===== src/rtl/charmatrix_pkg.sv =====
// Shared definitions for the 5x7 character matrix: geometry, scan states
// and the row-slice helper used by both the char ROM and the scanner.
package charmatrix_pkg;

    localparam int ROWS    = 7;
    localparam int COLS    = 5;
    localparam int GLYPH_W = 35;
    localparam int ROW_W   = $clog2(ROWS);

    typedef enum logic [1:0] {
        ST_IDLE  = 2'd0,
        ST_BLANK = 2'd1,
        ST_DRIVE = 2'd2
    } scan_state_t;

    // Row r lives in bits [34-5r : 30-5r]; the slice MSB is the leftmost column.
    function automatic logic [COLS-1:0] row_slice(input logic [GLYPH_W-1:0] glyph,
                                                  input logic [ROW_W-1:0]   row);
        logic [COLS-1:0] slice;
        slice = {COLS{1'b0}};
        for (int i = 0; i < ROWS; i++) begin
            if (row == ROW_W'(i)) begin
                slice = glyph[GLYPH_W-1-COLS*i -: COLS];
            end
        end
        return slice;
    endfunction

endpackage


===== src/rtl/matrix_scanner_if.sv =====
// Glyph hand-off channel: a 5x7 bitmap offered with a valid/ready handshake.
interface matrix_scanner_if;
    import charmatrix_pkg::*;

    logic               glyph_valid;
    logic [GLYPH_W-1:0] glyph_data;
    logic               glyph_ready;

    modport master (output glyph_valid, output glyph_data, input glyph_ready);
    modport slave  (input glyph_valid, input glyph_data, output glyph_ready);

endinterface


===== src/rtl/matrix_scanner.sv =====
// 5x7 LED matrix row scanner: double-buffered glyph, anti-ghost blanking
// before every row, glyph swaps only at frame boundaries.
module matrix_scanner
    import charmatrix_pkg::*;
#(
    parameter int DWELL_CYCLES = 1000,
    parameter int BLANK_CYCLES = 16
) (
    input  logic                  clk,
    input  logic                  rst,
    input  logic                  enable,
    matrix_scanner_if.slave       glyph,
    output logic [ROWS-1:0]       row_sel,
    output logic [COLS-1:0]       col_data,
    output logic                  frame_start
);

    localparam int CNT_MAX = (DWELL_CYCLES > BLANK_CYCLES) ? DWELL_CYCLES : BLANK_CYCLES;
    localparam int CNT_W   = $clog2(CNT_MAX + 1);

    localparam logic [CNT_W-1:0] BLANK_LAST = CNT_W'(BLANK_CYCLES - 1);
    localparam logic [CNT_W-1:0] DWELL_LAST = CNT_W'(DWELL_CYCLES - 1);
    localparam logic [ROW_W-1:0] LAST_ROW   = ROW_W'(ROWS - 1);

    scan_state_t        state_r;
    logic [ROW_W-1:0]   row_r;
    logic [CNT_W-1:0]   cnt_r;
    logic [GLYPH_W-1:0] pending_r;
    logic               pending_valid_r;
    logic [GLYPH_W-1:0] active_r;
    logic               active_valid_r;
    logic               ready_r;
    logic [ROWS-1:0]    row_sel_r;
    logic [COLS-1:0]    col_data_r;
    logic               frame_start_r;

    scan_state_t        state_s;
    logic [ROW_W-1:0]   row_s;
    logic [CNT_W-1:0]   cnt_s;
    logic               load_s;
    logic               start_s;
    logic               accept_s;
    logic               pending_valid_s;
    logic [GLYPH_W-1:0] active_s;
    logic [ROWS-1:0]    row_sel_s;
    logic [COLS-1:0]    col_data_s;

    // Ready comes straight from a flop, so accept never depends combinationally on valid.
    assign accept_s = glyph.glyph_valid && ready_r;

    // Scan sequencing: next state, row, counter and the pending-to-active swap.
    always_comb begin
        state_s = state_r;
        row_s   = row_r;
        cnt_s   = cnt_r;
        load_s  = 1'b0;
        start_s = 1'b0;
        if (!enable) begin
            state_s = ST_IDLE;
            row_s   = {ROW_W{1'b0}};
            cnt_s   = {CNT_W{1'b0}};
        end else begin
            case (state_r)
                ST_IDLE: begin
                    if (pending_valid_r || active_valid_r) begin
                        state_s = ST_BLANK;
                        row_s   = {ROW_W{1'b0}};
                        cnt_s   = {CNT_W{1'b0}};
                        start_s = 1'b1;
                        load_s  = pending_valid_r;
                    end else begin
                        state_s = ST_IDLE;
                    end
                end
                ST_BLANK: begin
                    if (cnt_r == BLANK_LAST) begin
                        state_s = ST_DRIVE;
                        cnt_s   = {CNT_W{1'b0}};
                    end else begin
                        cnt_s = cnt_r + CNT_W'(1);
                    end
                end
                ST_DRIVE: begin
                    if (cnt_r == DWELL_LAST) begin
                        state_s = ST_BLANK;
                        cnt_s   = {CNT_W{1'b0}};
                        if (row_r == LAST_ROW) begin
                            // Frame boundary: the only point where the displayed glyph may change.
                            row_s   = {ROW_W{1'b0}};
                            start_s = 1'b1;
                            load_s  = pending_valid_r;
                        end else begin
                            row_s = row_r + ROW_W'(1);
                        end
                    end else begin
                        cnt_s = cnt_r + CNT_W'(1);
                    end
                end
                default: begin
                    state_s = ST_IDLE;
                    row_s   = {ROW_W{1'b0}};
                    cnt_s   = {CNT_W{1'b0}};
                end
            endcase
        end
    end

    // Buffer bookkeeping and the display values for the upcoming cycle.
    always_comb begin
        pending_valid_s = pending_valid_r;
        if (accept_s) begin
            pending_valid_s = 1'b1;
        end else if (load_s) begin
            pending_valid_s = 1'b0;
        end else begin
            pending_valid_s = pending_valid_r;
        end
        active_s   = load_s ? pending_r : active_r;
        row_sel_s  = {ROWS{1'b0}};
        col_data_s = {COLS{1'b0}};
        if (state_s == ST_DRIVE) begin
            row_sel_s  = {{(ROWS-1){1'b0}}, 1'b1} << row_s;
            col_data_s = row_slice(active_s, row_s);
        end else begin
            row_sel_s  = {ROWS{1'b0}};
            col_data_s = {COLS{1'b0}};
        end
    end

    // State, buffers and registered outputs; reset darkens the display at once.
    always_ff @(posedge clk or posedge rst) begin
        if (rst) begin
            state_r         <= ST_IDLE;
            row_r           <= {ROW_W{1'b0}};
            cnt_r           <= {CNT_W{1'b0}};
            pending_r       <= {GLYPH_W{1'b0}};
            pending_valid_r <= 1'b0;
            active_r        <= {GLYPH_W{1'b0}};
            active_valid_r  <= 1'b0;
            ready_r         <= 1'b1;
            row_sel_r       <= {ROWS{1'b0}};
            col_data_r      <= {COLS{1'b0}};
            frame_start_r   <= 1'b0;
        end else begin
            state_r         <= state_s;
            row_r           <= row_s;
            cnt_r           <= cnt_s;
            pending_valid_r <= pending_valid_s;
            ready_r         <= !pending_valid_s;
            if (accept_s) begin
                pending_r <= glyph.glyph_data;
            end
            if (load_s) begin
                active_r       <= pending_r;
                active_valid_r <= 1'b1;
            end
            row_sel_r     <= row_sel_s;
            col_data_r    <= col_data_s;
            frame_start_r <= start_s;
        end
    end

    assign glyph.glyph_ready = ready_r;
    assign row_sel           = row_sel_r;
    assign col_data          = col_data_r;
    assign frame_start       = frame_start_r;

endmodule


===== src/flat_wrapper.sv =====
// flat-port wrapper written by rule: the top's interface ports become plain ports
module matrix_scanner_flat import charmatrix_pkg::*;
#(
    parameter int DWELL_CYCLES = 1000,
    parameter int BLANK_CYCLES = 16
)
  (clk, rst, enable, row_sel, col_data, frame_start, glyph_glyph_valid, glyph_glyph_data, glyph_glyph_ready);
  matrix_scanner_if glyph_i ();
  input  logic clk;
  input  logic rst;
  input  logic enable;
  output logic [ROWS-1:0] row_sel;
  output logic [COLS-1:0] col_data;
  output logic frame_start;
  input wire logic [$bits(glyph_i.glyph_valid)-1:0] glyph_glyph_valid;
  input wire logic [$bits(glyph_i.glyph_data)-1:0] glyph_glyph_data;
  output wire logic [$bits(glyph_i.glyph_ready)-1:0] glyph_glyph_ready;
  assign glyph_i.glyph_valid = glyph_glyph_valid;
  assign glyph_i.glyph_data = glyph_glyph_data;
  assign glyph_glyph_ready = glyph_i.glyph_ready;
  matrix_scanner #(.DWELL_CYCLES(DWELL_CYCLES), .BLANK_CYCLES(BLANK_CYCLES)) u_core (.clk(clk), .rst(rst), .enable(enable), .glyph(glyph_i), .row_sel(row_sel), .col_data(col_data), .frame_start(frame_start));
endmodule

===== config.mk =====
export PLATFORM = asap7
export DESIGN_NAME = matrix_scanner_flat
export DESIGN_NICKNAME = d
export VERILOG_FILES = /design/src/rtl/charmatrix_pkg.sv /design/src/rtl/matrix_scanner_if.sv /design/src/rtl/matrix_scanner.sv /design/src/flat_wrapper.sv
export SDC_FILE = /design/constraint.sdc
export NUM_CORES = 1
export LEC_CHECK = 0
export BUFFER_PORTS_ARGS = -buffer_cell BUFx2_ASAP7_75t_R
export CORE_ASPECT_RATIO = 1.1
export CORE_MARGIN = 1
export CORE_UTILIZATION = 50
export CORNER = BC
export DETAILED_ROUTE_END_ITERATION = 8
export HOLD_SLACK_MARGIN = 2.0
export PLACE_DENSITY = 0.73
export SYNTH_ARGS = -nofsm -noshare
export SYNTH_HDL_FRONTEND = slang
export SYNTH_SLANG_ARGS = --single-unit

===== constraint.sdc =====
# times in ps, capacitances in fF
create_clock -name clk -period 300 [get_ports clk]
set_input_delay 15 -clock clk [delete_from_list [all_inputs] [get_ports clk]]
set_output_delay 15 -clock clk [all_outputs]
set_load 1 [all_outputs]

## Word level (Yosys, flattened, before mapping)

Index checks and enable logic that the tools add are counted.
W data, S select, Z words.

| cells by class | value |
|---|---|
| divide/modulo/power cells | 0 |
| multipliers | 0 |
| equal/unequal tests | 13 |
| reduce and logical (&&, ||, !) cells | 5 |
| bitwise gates (word level) | 0 |
| magnitude comparators | 0 |
| multiplexer cells | 37 |
| shift operators | 1 |
| $add $sub $neg | 2 |

Operators with widths:

| cell | number |
|---|---|
| $mux W10 | 4 |
| $mux W5 | 8 |
| $mux W35 | 1 |
| $pmux W10 S3 | 1 |
| $eq A3 B3 Y1 const B | 4 |
| $mux W3 | 4 |
| $mux W1 | 11 |
| $add A10 B1 Y10 const B | 1 |
| $eq A10 B10 Y1 const B | 1 |
| $eq A10 B4 Y1 const B | 1 |
| $pmux W3 S3 | 1 |
| $mux W7 | 1 |
| $shl A1 B3 Y7 const A | 1 |
| $eq A3 B2 Y1 const B | 2 |
| $mux W2 | 3 |
| $pmux W2 S3 | 1 |
| $eq A2 B2 Y1 const B | 2 |
| $pmux W1 S2 | 2 |
| $add A3 B1 Y3 const B | 1 |
| $eq A3 B1 Y1 const B | 1 |
| $logic_not A3 Y1 | 1 |
| $ne A3 B2 Y1 const B | 1 |
| $eq A2 B1 Y1 const B | 1 |
| $logic_not A2 Y1 | 1 |
| 3 further kinds | 3 |

| storage, ports and cells | value |
|---|---|
| input port bits | 39 |
| bits in writable memories | 0 |
| word-level logic and storage cells | 69 |
| bits in registers | 101 |
| bits in latches | 0 |
| output and inout port bits | 14 |
| memories | 0 |
| memory bits (read-only) | 0 |

## Logic depth before layout (Yosys ltp)

Gate-level depths: netlist of the first run.

| depth | value |
|---|---|
| word-level depth | 14 |
| mapped depth | 12 |
| depth with buffers taken out | 9 |

## Worst setup path before layout of the first run

No wires, ideal clock.

| timing | value |
|---|---|
| kind | reg-to-reg |
| from | register u_core.cnt_r[5] |
| to | register u_core.col_data_r[3] (netlist: u_core.col_data[3]) |
| period minus slack after synthesis | 293.0 ps |
| stages on the path, launching flop included | 11 |
| required time | 283.9 ps |
| arrival | 277.0 ps |
| path slack | 7.0 ps |
| cells stage by stage | DFFASRHQNx1 OR2x2 OR5x1 OR5x1 AO221x1 BUFx6f OR2x2 BUFx6f OA22x2 OA211x2 AOI221x1 |

| between the ends | value |
|---|---|
| word-level cells in the longest chain between the ends | 13 |
| elaborated cells between the ends (all ways) | 29 |
| those cells by class | eq/ne: 9; mux: 19; reduce/logical: 1 |

RTL lines:

| item | RTL line | source |
|---|---|---|
| start, declared | matrix_scanner.sv:27 | `logic [CNT_W-1:0] cnt_r;` |
| start signal, assigned | matrix_scanner.sv:135 | `cnt_r <= {CNT_W{1'b0}};` |
| start signal, assigned | matrix_scanner.sv:147 | `cnt_r <= cnt_s;` |
| $eq A10 B10 Y1 | matrix_scanner.sv:84 | `if (cnt_r == DWELL_LAST) begin` |
| $mux W3 or $mux W1 (tied branches) | matrix_scanner.sv:84 |  |
| $pmux W3 S3 or $pmux W1 S2 (tied branches) | matrix_scanner.sv:63 | `case (state_r)` |
| $mux W3 or $mux W1 (tied branches) | matrix_scanner.sv:58 | `if (!enable) begin` |
| $logic_not A3 Y1 or $mux W35 (tied branches) | n/a |  |
| $mux W5 (7 in series) | charmatrix_pkg.sv:22 | `if (row == ROW_W'(i)) begin` |
| $mux W5 (*) | matrix_scanner.sv:121 | `if (state_s == ST_DRIVE) begin` |
| via u_core.col_data_s[3] | matrix_scanner.sv:46 | `logic [COLS-1:0] col_data_s;` |
| end signal, assigned | matrix_scanner.sv:142 | `col_data_r <= {COLS{1'b0}};` |
| end signal, assigned | matrix_scanner.sv:158 | `col_data_r <= col_data_s;` |
| end, declared | matrix_scanner.sv:34 | `logic [COLS-1:0] col_data_r;` |

The timed path passes the listed nets; every way through them passes the cells marked *.
A chain may end at the register's enable or synchronous reset.

## Worst setup path after layout of the first run

Same ends and word-level chain as after synthesis.

==> results of run 1 <==
==> sequential cells by signal (all words and copies together) (netlist names) <==
signal / count
u_core.cnt_r: 10
u_core.row_sel: 7
u_core.state_r: 2
u_core.active_valid_r: 1
u_core.row_r: 3
u_core.pending_valid_r: 1
u_core.frame_start: 1
u_core.pending_r: 35
u_core.active_r: 35
u_core.glyph.glyph_ready: 1
u_core.col_data: 5
==> area by class of cell <==
type	instances	area, um2	area share
Timing Repair Buffer	178	13.4	0.145
Tap cell	92	2.68	0.0290
Sequential cell	101	38.3	0.414
Clock buffer	9	0.919	0.00993
Clock inverter	7	0.816	0.00882
Inverter	45	2.03	0.0219
Tie cell	101	4.42	0.0477
Multi-Input combinational cell	287	30.0	0.324
==> power by group <==
group	switching, mW	internal, mW	total, mW
combinational	0.244	0.308	0.552
sequential	0.119	0.693	0.812
clock	0.182	0.0879	0.270
total	0.544	1.09	1.63
==> cell usage after synthesis <==
cell         instances  area share
OR2x2               10       0.012
BUFx2               22       0.022
AO21x2               1      0.0014
OR3x1               13       0.016
AO221x1              1      0.0020
DFFASRHQNx1        101        0.53
TIEHIx1              1     0.00060
NAND2x1             46       0.055
AO211x2              1      0.0032
INVx1               44       0.027
AO21x1              25       0.030
AND4x1               3      0.0042
OR4x1                4      0.0056
OA22x2               4      0.0080
AOI211x1            18       0.043
BUFx6f               2      0.0040
NOR2x1              12       0.014
OR3x2                1      0.0014
OR5x1                4      0.0064
OAI21x1              4      0.0064
OA211x2             13       0.021
AND2x2              35       0.042
AOI221x1             3      0.0084
AND3x1              15       0.018
XNOR2x2              1      0.0022
INVx4                1      0.0012
AOI21x1             21       0.034
AND5x1               2      0.0032
BUFx3                4      0.0048
XOR2x2               2      0.0044
OA21x2              44       0.062
AO32x1               2      0.0032
NOR3x1               2      0.0044
==> stage by stage <==
step | hold WS, ps | instance area (um2)
finish | 1.91 | 92.5
CTS | 2.20 | 92.5
detailed placement | 24.4 | 82.8
global placement | 24.5 | 82.8
global route | 2.26 | 92.5
floorplan | 19.9 | 76.9
==> worst max-delay path, stage by stage (launching register included) <==
cell	delay (ps)
DFFASRHQNx1	58
OR2x2	23
OR5x1	37
OR5x1	34
AO221x1	36
OR2x2	31
OA22x2	21
OA211x2	27
AOI221x1	11
==> cell families (layout without fill, tap and decap cells) <==
| kind of cell | count (synthesis) | count (layout) | synth area share |
|---|---|---|---|
| other | 1 | 101 | 0.000603 |
| xor gates and xnor gates | 3 | 3 | 0.00663 |
| buffers and inverters | 73 | 239 | 0.0587 |
| AOI/OAI and AO/OA | 137 | 137 | 0.223 |
| and+or+nand+nor | 147 | 147 | 0.183 |
| DFF | 101 | 101 | 0.528 |
==> metal layers <==
layer	vias up	share of wire
M1	1984	-
M2	2866	0.37
M3	273	0.53
M4	38	0.076
M5	0	0.027
M6	0	0
M7	-	0
==> timing repair <==
item | in CTS | in global routing
hold buffers | 110 | 0
endpoints found under the setup margin | 0 | 0
hold endpoints to repair | 50 | 0
gates resized for setup | 0 | 0
==> worst min-delay path by stage <==
| stage | endpoint | slack [ps] | from | cells after the start |
|---|---|---|---|---|
| floorplan | u_core.pending_r[13]$_DFFE_PP0P_ | 20 | glyph_glyph_data[13] | 1 |
| global placement | u_core.row_sel[2]$_DFF_PP0_ | 25 | rst | 2 |
| detailed placement | u_core.row_sel[2]$_DFF_PP0_ | 24 | rst | 2 |
| CTS | u_core.row_r[0]$_DFF_PP0_ | 2 | enable | 3 |
| global route | u_core.row_r[0]$_DFF_PP0_ | 2 | enable | 3 |
| finish | u_core.pending_valid_r$_DFF_PP0_ | 2 | glyph_glyph_valid | 3 |
==> run summary, run 1 <==
#FFs+latches synth = 101
critical path type = flip-flop to flip-flop
routed vias = 5161
outcome = finished clean
worst-margin pin slew = 124 ps
arrival time at the worst endpoint = 330 ps
vertical die dimension = 14.6 um
Reg2Reg Setup Slack = 6 ps
number of design-rule violations left by the first detailed-router iteration = 134
Detailed Place HPWL = 961 um
maxcap violations = 0
routing usage on M4 = 0.0220
average vias per placed instance = 6.29
top fanout value on the critical path = 6
clk root buf = BUFx4
fraction of final layout cells sized beyond drive strength 1 = 0.424
unrepaired setup endpoints after global routing = false
worst setup slack after layout = 6.02 ps
share of the yosys chip area belonging to registers = 0.528
clk sinks = 101
HP Class = input pin to flip-flop
Die W = 13.5 um
number of fillers in the final layout = 727
mapped cell area = 72.5 um2
number of optimization iterations in the first detailed-route pass = 4
highest-count cells in the layout ignoring fill and taps = 162 x BUFx2, 101 x DFFASRHQNx1, 101 x TIEHIx1, 45 x NAND2x1, 44 x OA21x2
post-route ant nets = 0
final number of setup-violating endpoints = 0
CP Launch Point = u_core.cnt_r[5]$_DFFE_PP0P_
clock-pin transition on the worst setup and hold timing paths = 22 ps
final hold vios = 0
M3 GRT Util = 0.193
number of nets in the layout = 762
Final Routed Wirelength = 1410 um
Peak Freq = 3400 MHz
Total GRT Usage = 0.0919
critical path required time = 337 ps
post-route minimum period = 294 ps
length of routed M4 wiring = 107 um
source of the worst register-to-register timing path = u_core.cnt_r[5]$_DFFE_PP0P_
buffer levels on the longest clock path = 2
later-pin clock latency in the skew report = 51 ps
max-slew headroom at the worst pin = 0.612
Post CTS Setup Buffer Count = 0
die area = 197 um2
area added between synthesis and finish = 27.6%
wire length of the first global-routing pass = 2330 um
post-route M2 wirelength = 524 um
count of cells along the worst register-to-register path = 8
Crit. End Element = flip-flop
DRC Markers = 0
Slew Viols, Final = 0
maximum number of pins on one net before global-route repair = 71
initial standard-cell utilization of the core = 0.510
startpoint types = flip-flop
M2 track demand over resource in global routing = 0.206
placed instance count = 694
final estimated routing congestion in global placement = 0.593
end of the worst register-to-register path = u_core.col_data[3]$_DFF_PP0_
Post-Place Worst Slack = 12.3 ps
Gate Count Post-Synth = 462
Antenna Cells = 0
Cell Rows = 46
I/O Pins = 53
total congestion overflow after global routing = 0
level count of the clock H-tree = 3
core outline area = 142 um2
worst clock skew on the final layout = 3.95 ps
accumulated negative setup slack = 0 ps
most used routing layer in global routing = M2
detailed-routed wire length on M3 = 742 um
clock tree from TritonCTS = built
total CTS buffers = 9
number of standard cells in the layout, taps in and fillers out = 820
crit path capture = u_core.col_data[3]$_DFF_PP0_
wire per inst = 1.72 um
commonest non-fill, non-tap cell in the layout = BUFx2
Worst IR Drop VDD = 4.08 mV
Synth Area per Inst = 0.157 um2
post-synth cell types = 33
share of the cycle needed by the critical path after routing = 0.980
final total power = 1.63 mW
ratio of total power to cell area = 17700 nW/um2
Leakage = 44.7 nW
Yosys warnings = 1
Util after Layout = 0.651
vias in the first global route = 4890
number of port buffers = 52
Note: power is estimated with default switching activity, not from simulation.
==> run 2, diff against run 1 <==
Settings changed: MAX_ROUTING_LAYER set to M5.
==> run 2 against run 1 <==
Cell count fell by 0.12%. Design area hardly changed. First-iteration DRC count is 21% lower. Setup slack gained 0.51 ps. Maximum frequency rose by 0.17%. Critical endpoint unchanged.
==> run summary, run 2 (synthesis gave the netlist of run 1 again) <==
Detailed Place HPWL = 947 um (-1.4%)
accumulated negative setup slack = 0 ps (unchanged)
wire per inst = 1.67 um (-3.1%)
P_int = 1.14 mW (+4.8%)
logic gate share of total power = 0.330 (-0.008)
startpoint types = flip-flop
worst hold path stage count = 3 (unchanged)
share of the cycle needed by the critical path after routing = 0.978 (-0.00171)
proportion of power drawn by the clock network = 0.183 (+0.018)
ratio of total power to cell area = 18000 nW/um2 (+2.2%)
max-slew headroom at the worst pin = 0.491 (-0.121)
count of cells along the worst register-to-register path = 8 (unchanged)
DRC Markers = 0 (unchanged)
buffer levels on the longest clock path = 2 (unchanged)
Util after Layout = 0.651 (about the same)
Post CTS Setup Buffer Count = 0 (unchanged)
final estimated routing congestion in global placement = 0.655 (+11%)
wire length of the first global-routing pass = 2290 um (-1.8%)
highest-count cells in the layout ignoring fill and taps = 163 x BUFx2, 101 x DFFASRHQNx1, 101 x TIEHIx1, 45 x NAND2x1, 44 x OA21x2
Leakage = 44.9 nW (+0.41%)
fraction of final layout cells sized beyond drive strength 1 = 0.424 (-0.000792)
number of port buffers = 52 (unchanged)
post-route minimum period = 293 ps (-0.512 ps)
vertical die dimension = 14.6 um (unchanged)
Slew Viols, Final = 0 (unchanged)
final hold vios = 0 (unchanged)
Final Routed Wirelength = 1370 um (-3.2%)
initial standard-cell utilization of the core = 0.510 (unchanged)
post-route ant nets = 0 (unchanged)
final number of setup-violating endpoints = 0 (unchanged)
core outline area = 142 um2 (unchanged)
number of nets in the layout = 761 (-0.13%)
clk root buf = BUFx4
unrepaired setup endpoints after global routing = false
Die W = 13.5 um (unchanged)
clock-pin transition on the worst setup and hold timing paths = 22 ps (about the same)
arrival time at the worst endpoint = 329 ps (about the same)
routed vias = 5108 (-1.0%)
top fanout value on the critical path = 40 (+34)
largest registers = u_core.active_r: 35 flops, u_core.pending_r: 35 flops, u_core.cnt_r: 10 flops
Crit. End Element = flip-flop
I/O Pins = 53 (unchanged)
worst clock skew on the final layout = 4.41 ps (+0.463 ps)
proportion of power drawn by flip-flops and latches = 0.487 (-0.010)
net switching share of the total power = 0.316 (-0.0172)
critical path type = flip-flop to flip-flop
area added between synthesis and finish = 27.6% (about the same)
Peak Freq = 3410 MHz (+0.17%)
total CTS buffers = 9 (unchanged)
Total GRT Usage = 0.117 (+0.0249)
commonest non-fill, non-tap cell in the layout = BUFx2
level count of the clock H-tree = 3 (unchanged)
NetSw = 0.528 mW (-3.1%)
maximum number of pins on one net before global-route repair = 71 (unchanged)
number of optimization iterations in the first detailed-route pass = 4 (unchanged)
critical path required time = 336 ps (about the same)
later-pin clock latency in the skew report = 50 ps (about the same)
total congestion overflow after global routing = 0 (unchanged)
number of fillers in the final layout = 706 (-2.9%)
HP Class = input pin to flip-flop
clock tree from TritonCTS = built
average vias per placed instance = 6.24 (-0.91%)
vias in the first global route = 4881 (-0.18%)
clk sinks = 101 (unchanged)
number of design-rule violations left by the first detailed-router iteration = 106 (-21%)
die area = 197 um2 (unchanged)
maxcap violations = 0 (unchanged)
Cell Rows = 46 (unchanged)
Worst IR Drop VDD = 4.66 mV (+14%)
outcome = finished clean
worst-margin pin slew = 163 ps (+38.6 ps)
Antenna Cells = 0 (unchanged)
[run 2: cell count changes in the layout (fill, tap and decap cells not counted), sizes merged]
cell,before,now
BUF,187,191
INV,51,47
CKINVDC,1,0
[run 2: stage by stage]
stage	hold slack, ps	power (mW)	instances	cell area, um2	setup slack, ps
floorplan	19.9	1.21	562	76.9	6.96
global placement	24.5	1.26	693	82.7	15.4
detailed placement	24.2	1.26	693	82.7	12.1
CTS	3.12	1.67	819	92.6	9.27
global route	3.70	1.72	819	92.6	3.07
finish	2.27	1.67	819	92.6	6.53
[run 2: routing by layer]
metal / part of all wire / wire, um / track usage
M6: 0 / 0 / -
M2: 0.39 / 531 / 0.207
M4: 0.067 / 92 / 0.0187
M3: 0.52 / 709 / 0.185
M7: 0 / 0 / -
M5: 0.026 / 35 / 0.0271
[run 2: worst max-delay path, cell delays in order, from the launching register on]
cell and delay (ps):
DFFASRHQNx1 55, NOR3x1 22, AND5x1 32, AND3x1 32
OAI21x1 27, BUFx6f 31, AO21x1 28, OA22x2 21
AOI221x1 11
[run 2: power groups by stage]
stage          combinational, mW  sequential [mW]  clock [mW]
6_report                   0.551            0.813       0.306
5_1_grt                    0.577            0.821       0.322
4_1_cts                    0.546            0.812       0.308
3_5_place_dp               0.439            0.826           0
3_3_place_gp               0.432            0.825           0
2_1_floorplan              0.399            0.807           0
[run 2: timing repair]
action	4_1_cts	5_1_grt
hold buffers	110	0
endpoints found under the hold margin	49	0
gates resized for setup	0	0
[run 2: cell type report]
cell class	count	area (um2)	area share
Timing Repair Buffer	177	13.3	0.144
Multi-Input combinational cell	287	30.0	0.324
Sequential cell	101	38.3	0.414
Clock buffer	14	1.69	0.0183
Tap cell	92	2.68	0.0290
Inverter	45	2.03	0.0219
Clock inverter	2	0.175	0.00189
Tie cell	101	4.42	0.0477
[run 2: path summary, 6_finish.rpt]
check	slack, ps	end	startpoint
max	7	u_core.col_data[3]$_DFF_PP0_	u_core.cnt_r[2]$_DFFE_PP0P_
min	2	u_core.pending_valid_r$_DFF_PP0_	glyph_glyph_valid
max reg2reg	7	u_core.col_data[3]$_DFF_PP0_	u_core.cnt_r[2]$_DFFE_PP0P_
min reg2reg	39	u_core.active_r[0]$_DFF_PP0_	u_core.active_r[0]$_DFF_PP0_
max in group asynchronous	234	u_core.state_r[1]$_DFF_PP0_	rst
min in group asynchronous	6	u_core.pending_r[5]$_DFFE_PP0P_	rst
==> run 3, diff against run 2 <==
==> constraint.sdc (replaced) <==
# times in ps, capacitances in fF
create_clock -name clk -period 300 [get_ports clk]
set_input_delay 60 -clock clk [delete_from_list [all_inputs] [get_ports clk]]
set_output_delay 60 -clock clk [all_outputs]
set_load 1 [all_outputs]
==> run 3 against run 2 <==
Utilization fell by 4.8 points. Count of clock-buffer cells in the layout decreased by 1. Cell count decreased by 12%. Sequential cell count unchanged. Highest routed layer unchanged. Non-clock buffer count down 103. Global-route usage shrank 0.28 points.
==> run summary, run 3 (synthesis gave the netlist of run 1 again) <==
largest registers = u_core.active_r: 35 flops, u_core.pending_r: 35 flops, u_core.cnt_r: 10 flops
routed vias = 4759 (-6.8%)
core outline area = 142 um2 (unchanged)
FF+latch area = 38.3 um2 (unchanged)
unrepaired setup endpoints after global routing = false
later-pin clock latency in the skew report = 50 ps (about the same)
buffer levels on the longest clock path = 2 (unchanged)
final number of setup-violating endpoints = 0 (unchanged)
area of combinational cells with multiple inputs = 30.1 um2 (+0.34%)
maximum number of pins on one net before global-route repair = 32 (-55%)
number of design-rule violations left by the first detailed-router iteration = 84 (-21%)
fraction of final layout cells sized beyond drive strength 1 = 0.331 (-0.0925)
clk root buf = BUFx4
final hold vios = 0 (unchanged)
number of fillers in the final layout = 727 (+3.0%)
Worst IR Drop VDD = 4.18 mV (-10%)
Critical path buffers and inverters = 1 (unchanged)
final total power = 1.61 mW (-3.7%)
accumulated negative setup slack = 0 ps (unchanged)
length of routed M4 wiring = 107 um (+16%)
outcome = finished clean
Crit. End Element = flip-flop
HP Class = input pin to flip-flop
ratio of total power to cell area = 18800 nW/um2 (+4.0%)
cell family with most CP delay = simple AND/OR/NAND/NOR gates
arrival time at the worst endpoint = 333 ps (+4 ps)
number of nets in the layout = 659 (-13%)
Peak Freq = 3490 MHz (+2.3%)
share of the cycle needed by the critical path after routing = 0.956 (-0.0223)
area added between synthesis and finish = 18.2%
Post CTS Setup Buffer Count = 0 (unchanged)
DRC Markers = 0 (unchanged)
Reg2Reg Setup Slack = 13 ps (+7 ps)
die area = 197 um2 (unchanged)
Slew Viols, Final = 0 (unchanged)
number of optimization iterations in the first detailed-route pass = 4 (unchanged)
detailed-routed wire length on M3 = 675 um (-4.8%)
Detailed Place HPWL = 994 um (+4.9%)
vertical die dimension = 14.6 um (unchanged)
worst-margin pin slew = 102 ps (-61.2 ps)
Total GRT Usage = 0.114 (-0.00284)
wire length of the first global-routing pass = 2190 um (-4.3%)
critical path required time = 346 ps (+10 ps)
critical path type = flip-flop to flip-flop
Final Routed Wirelength = 1370 um (+0.37%)
CP max-delay cell = DFFASRHQNx1
Slowest Stage Delay on Critical Path = 54 ps (about the same)
initial standard-cell utilization of the core = 0.510 (unchanged)
Antenna Cells = 0 (unchanged)
I/O Pins = 53 (unchanged)
clock-pin transition on the worst setup and hold timing paths = 22 ps (about the same)
Cell Rows = 46 (unchanged)
Die W = 13.5 um (unchanged)
cell breakdown of the critical path = NOR3x1 > AND5x1 > AND3x1 > OAI21x1 > BUFx6f > AOI211x1 > OR4x1 > OA211x2
vias in the first global route = 4411 (-9.6%)
wire per inst = 1.91 um (+15%)
post-route M2 wirelength = 540 um (+1.7%)
final estimated routing congestion in global placement = 0.667 (+1.8%)
proportion of power drawn by flip-flops and latches = 0.506 (+0.019)
total congestion overflow after global routing = 0 (unchanged)
worst clock skew on the final layout = 3.78 ps (-0.627 ps)
post-route ant nets = 0 (unchanged)
average vias per placed instance = 6.64 (+6.4%)
level count of the clock H-tree = 3 (unchanged)
P_int = 1.09 mW (-4.2%)
Leakage = 41.3 nW (-7.9%)
maxcap violations = 0 (unchanged)
clock tree from TritonCTS = built
logic gate share of total power = 0.282 (-0.048)
number of buffers inserted by hold repair at cts = 0 (-100%)
highest signal layer in the routed design = M5
proportion of power drawn by the clock network = 0.212 (+0.029)
total CTS buffers = 9 (unchanged)
net switching share of the total power = 0.319 (+0.00303)
CTS-repair resized insts = 0 (unchanged)
max-slew headroom at the worst pin = 0.683 (+0.191)
number of port buffers = 52 (unchanged)
NetSw = 0.513 mW (-2.8%)
post-route minimum period = 287 ps (-6.68 ps)
clk sinks = 101 (unchanged)
highest-count cells in the layout ignoring fill and taps = 101 x DFFASRHQNx1, 101 x TIEHIx1, 52 x BUFx2, 45 x NAND2x1, 45 x OA21x2
startpoint types = flip-flop
top fanout value on the critical path = 15 (-63%)
run 3: changes by cell type in the layout (fill, tap and decap cells not counted), sizes merged:
cell / change
OA21: +1
BUF: -104
INV: +1
run 3: worst register-to-register path, delay by kind of cell, from the launching register on:
kind,cells,stage delay (ps)
AND/OR/NAND/NOR,4,108
buffers and inverters,1,31
flip-flops,1,54
AO/OA/AOI/OAI,3,90
run 3: power by group through the flow:
stage               Clock [mW]  Sequential (mW)  Combinational [mW]
global placement             0            0.827               0.441
global route             0.358            0.821               0.476
CTS                      0.343            0.813               0.450
floorplan                    0            0.804               0.399
finish                   0.340            0.813               0.454
detailed placement           0            0.827               0.449
run 3: worst paths after layout:
check                                              from                                to  cells after the start
setup reg to reg            u_core.cnt_r[2]$_DFFE_PP0P_      u_core.col_data[1]$_DFF_PP0_                      8
max in group asynchronous                           rst  u_core.pending_r[10]$_DFFE_PP0P_                      3
setup / recovery            u_core.cnt_r[2]$_DFFE_PP0P_      u_core.col_data[1]$_DFF_PP0_                      8
hold / removal                     glyph_glyph_data[18]  u_core.pending_r[18]$_DFFE_PP0P_                      2
hold reg to reg            u_core.active_r[1]$_DFF_PP0_      u_core.active_r[1]$_DFF_PP0_                      1
min in group asynchronous                           rst       u_core.row_sel[0]$_DFF_PP0_                      2
run 3: final cells by class:
class | count | area share
Tap cell | 92 | 0.0313
Tie cell | 101 | 0.0515
Multi-Input combinational cell | 288 | 0.351
Clock inverter | 3 | 0.00306
Sequential cell | 101 | 0.447
Clock buffer | 13 | 0.0216
Inverter | 45 | 0.0238
Timing Repair Buffer | 74 | 0.0708
run 3: per-stage QoR:
stage	std cells	utilization	worst slack [ps]	instance area [um2]	hold WS, ps
after floorplan	562	-	6.96	76.9	36.2
after global placement	700	0.587	14.2	83.5	37.3
after detailed placement	700	0.587	9.55	83.5	37.2
after CTS	716	0.602	5.86	85.6	20.4
after global routing	717	0.603	2.48	85.7	18.1
final	717	0.603	13.2	85.7	21.7
run 3: layer usage:
layer / vias to the layer above / global-route usage
M2: 2667 / 0.206
M4: 42 / 0.0195
M3: 270 / 0.172
M7: - / -
M5: 0 / 0.0320
M6: 0 / -
M1: 1780 / -
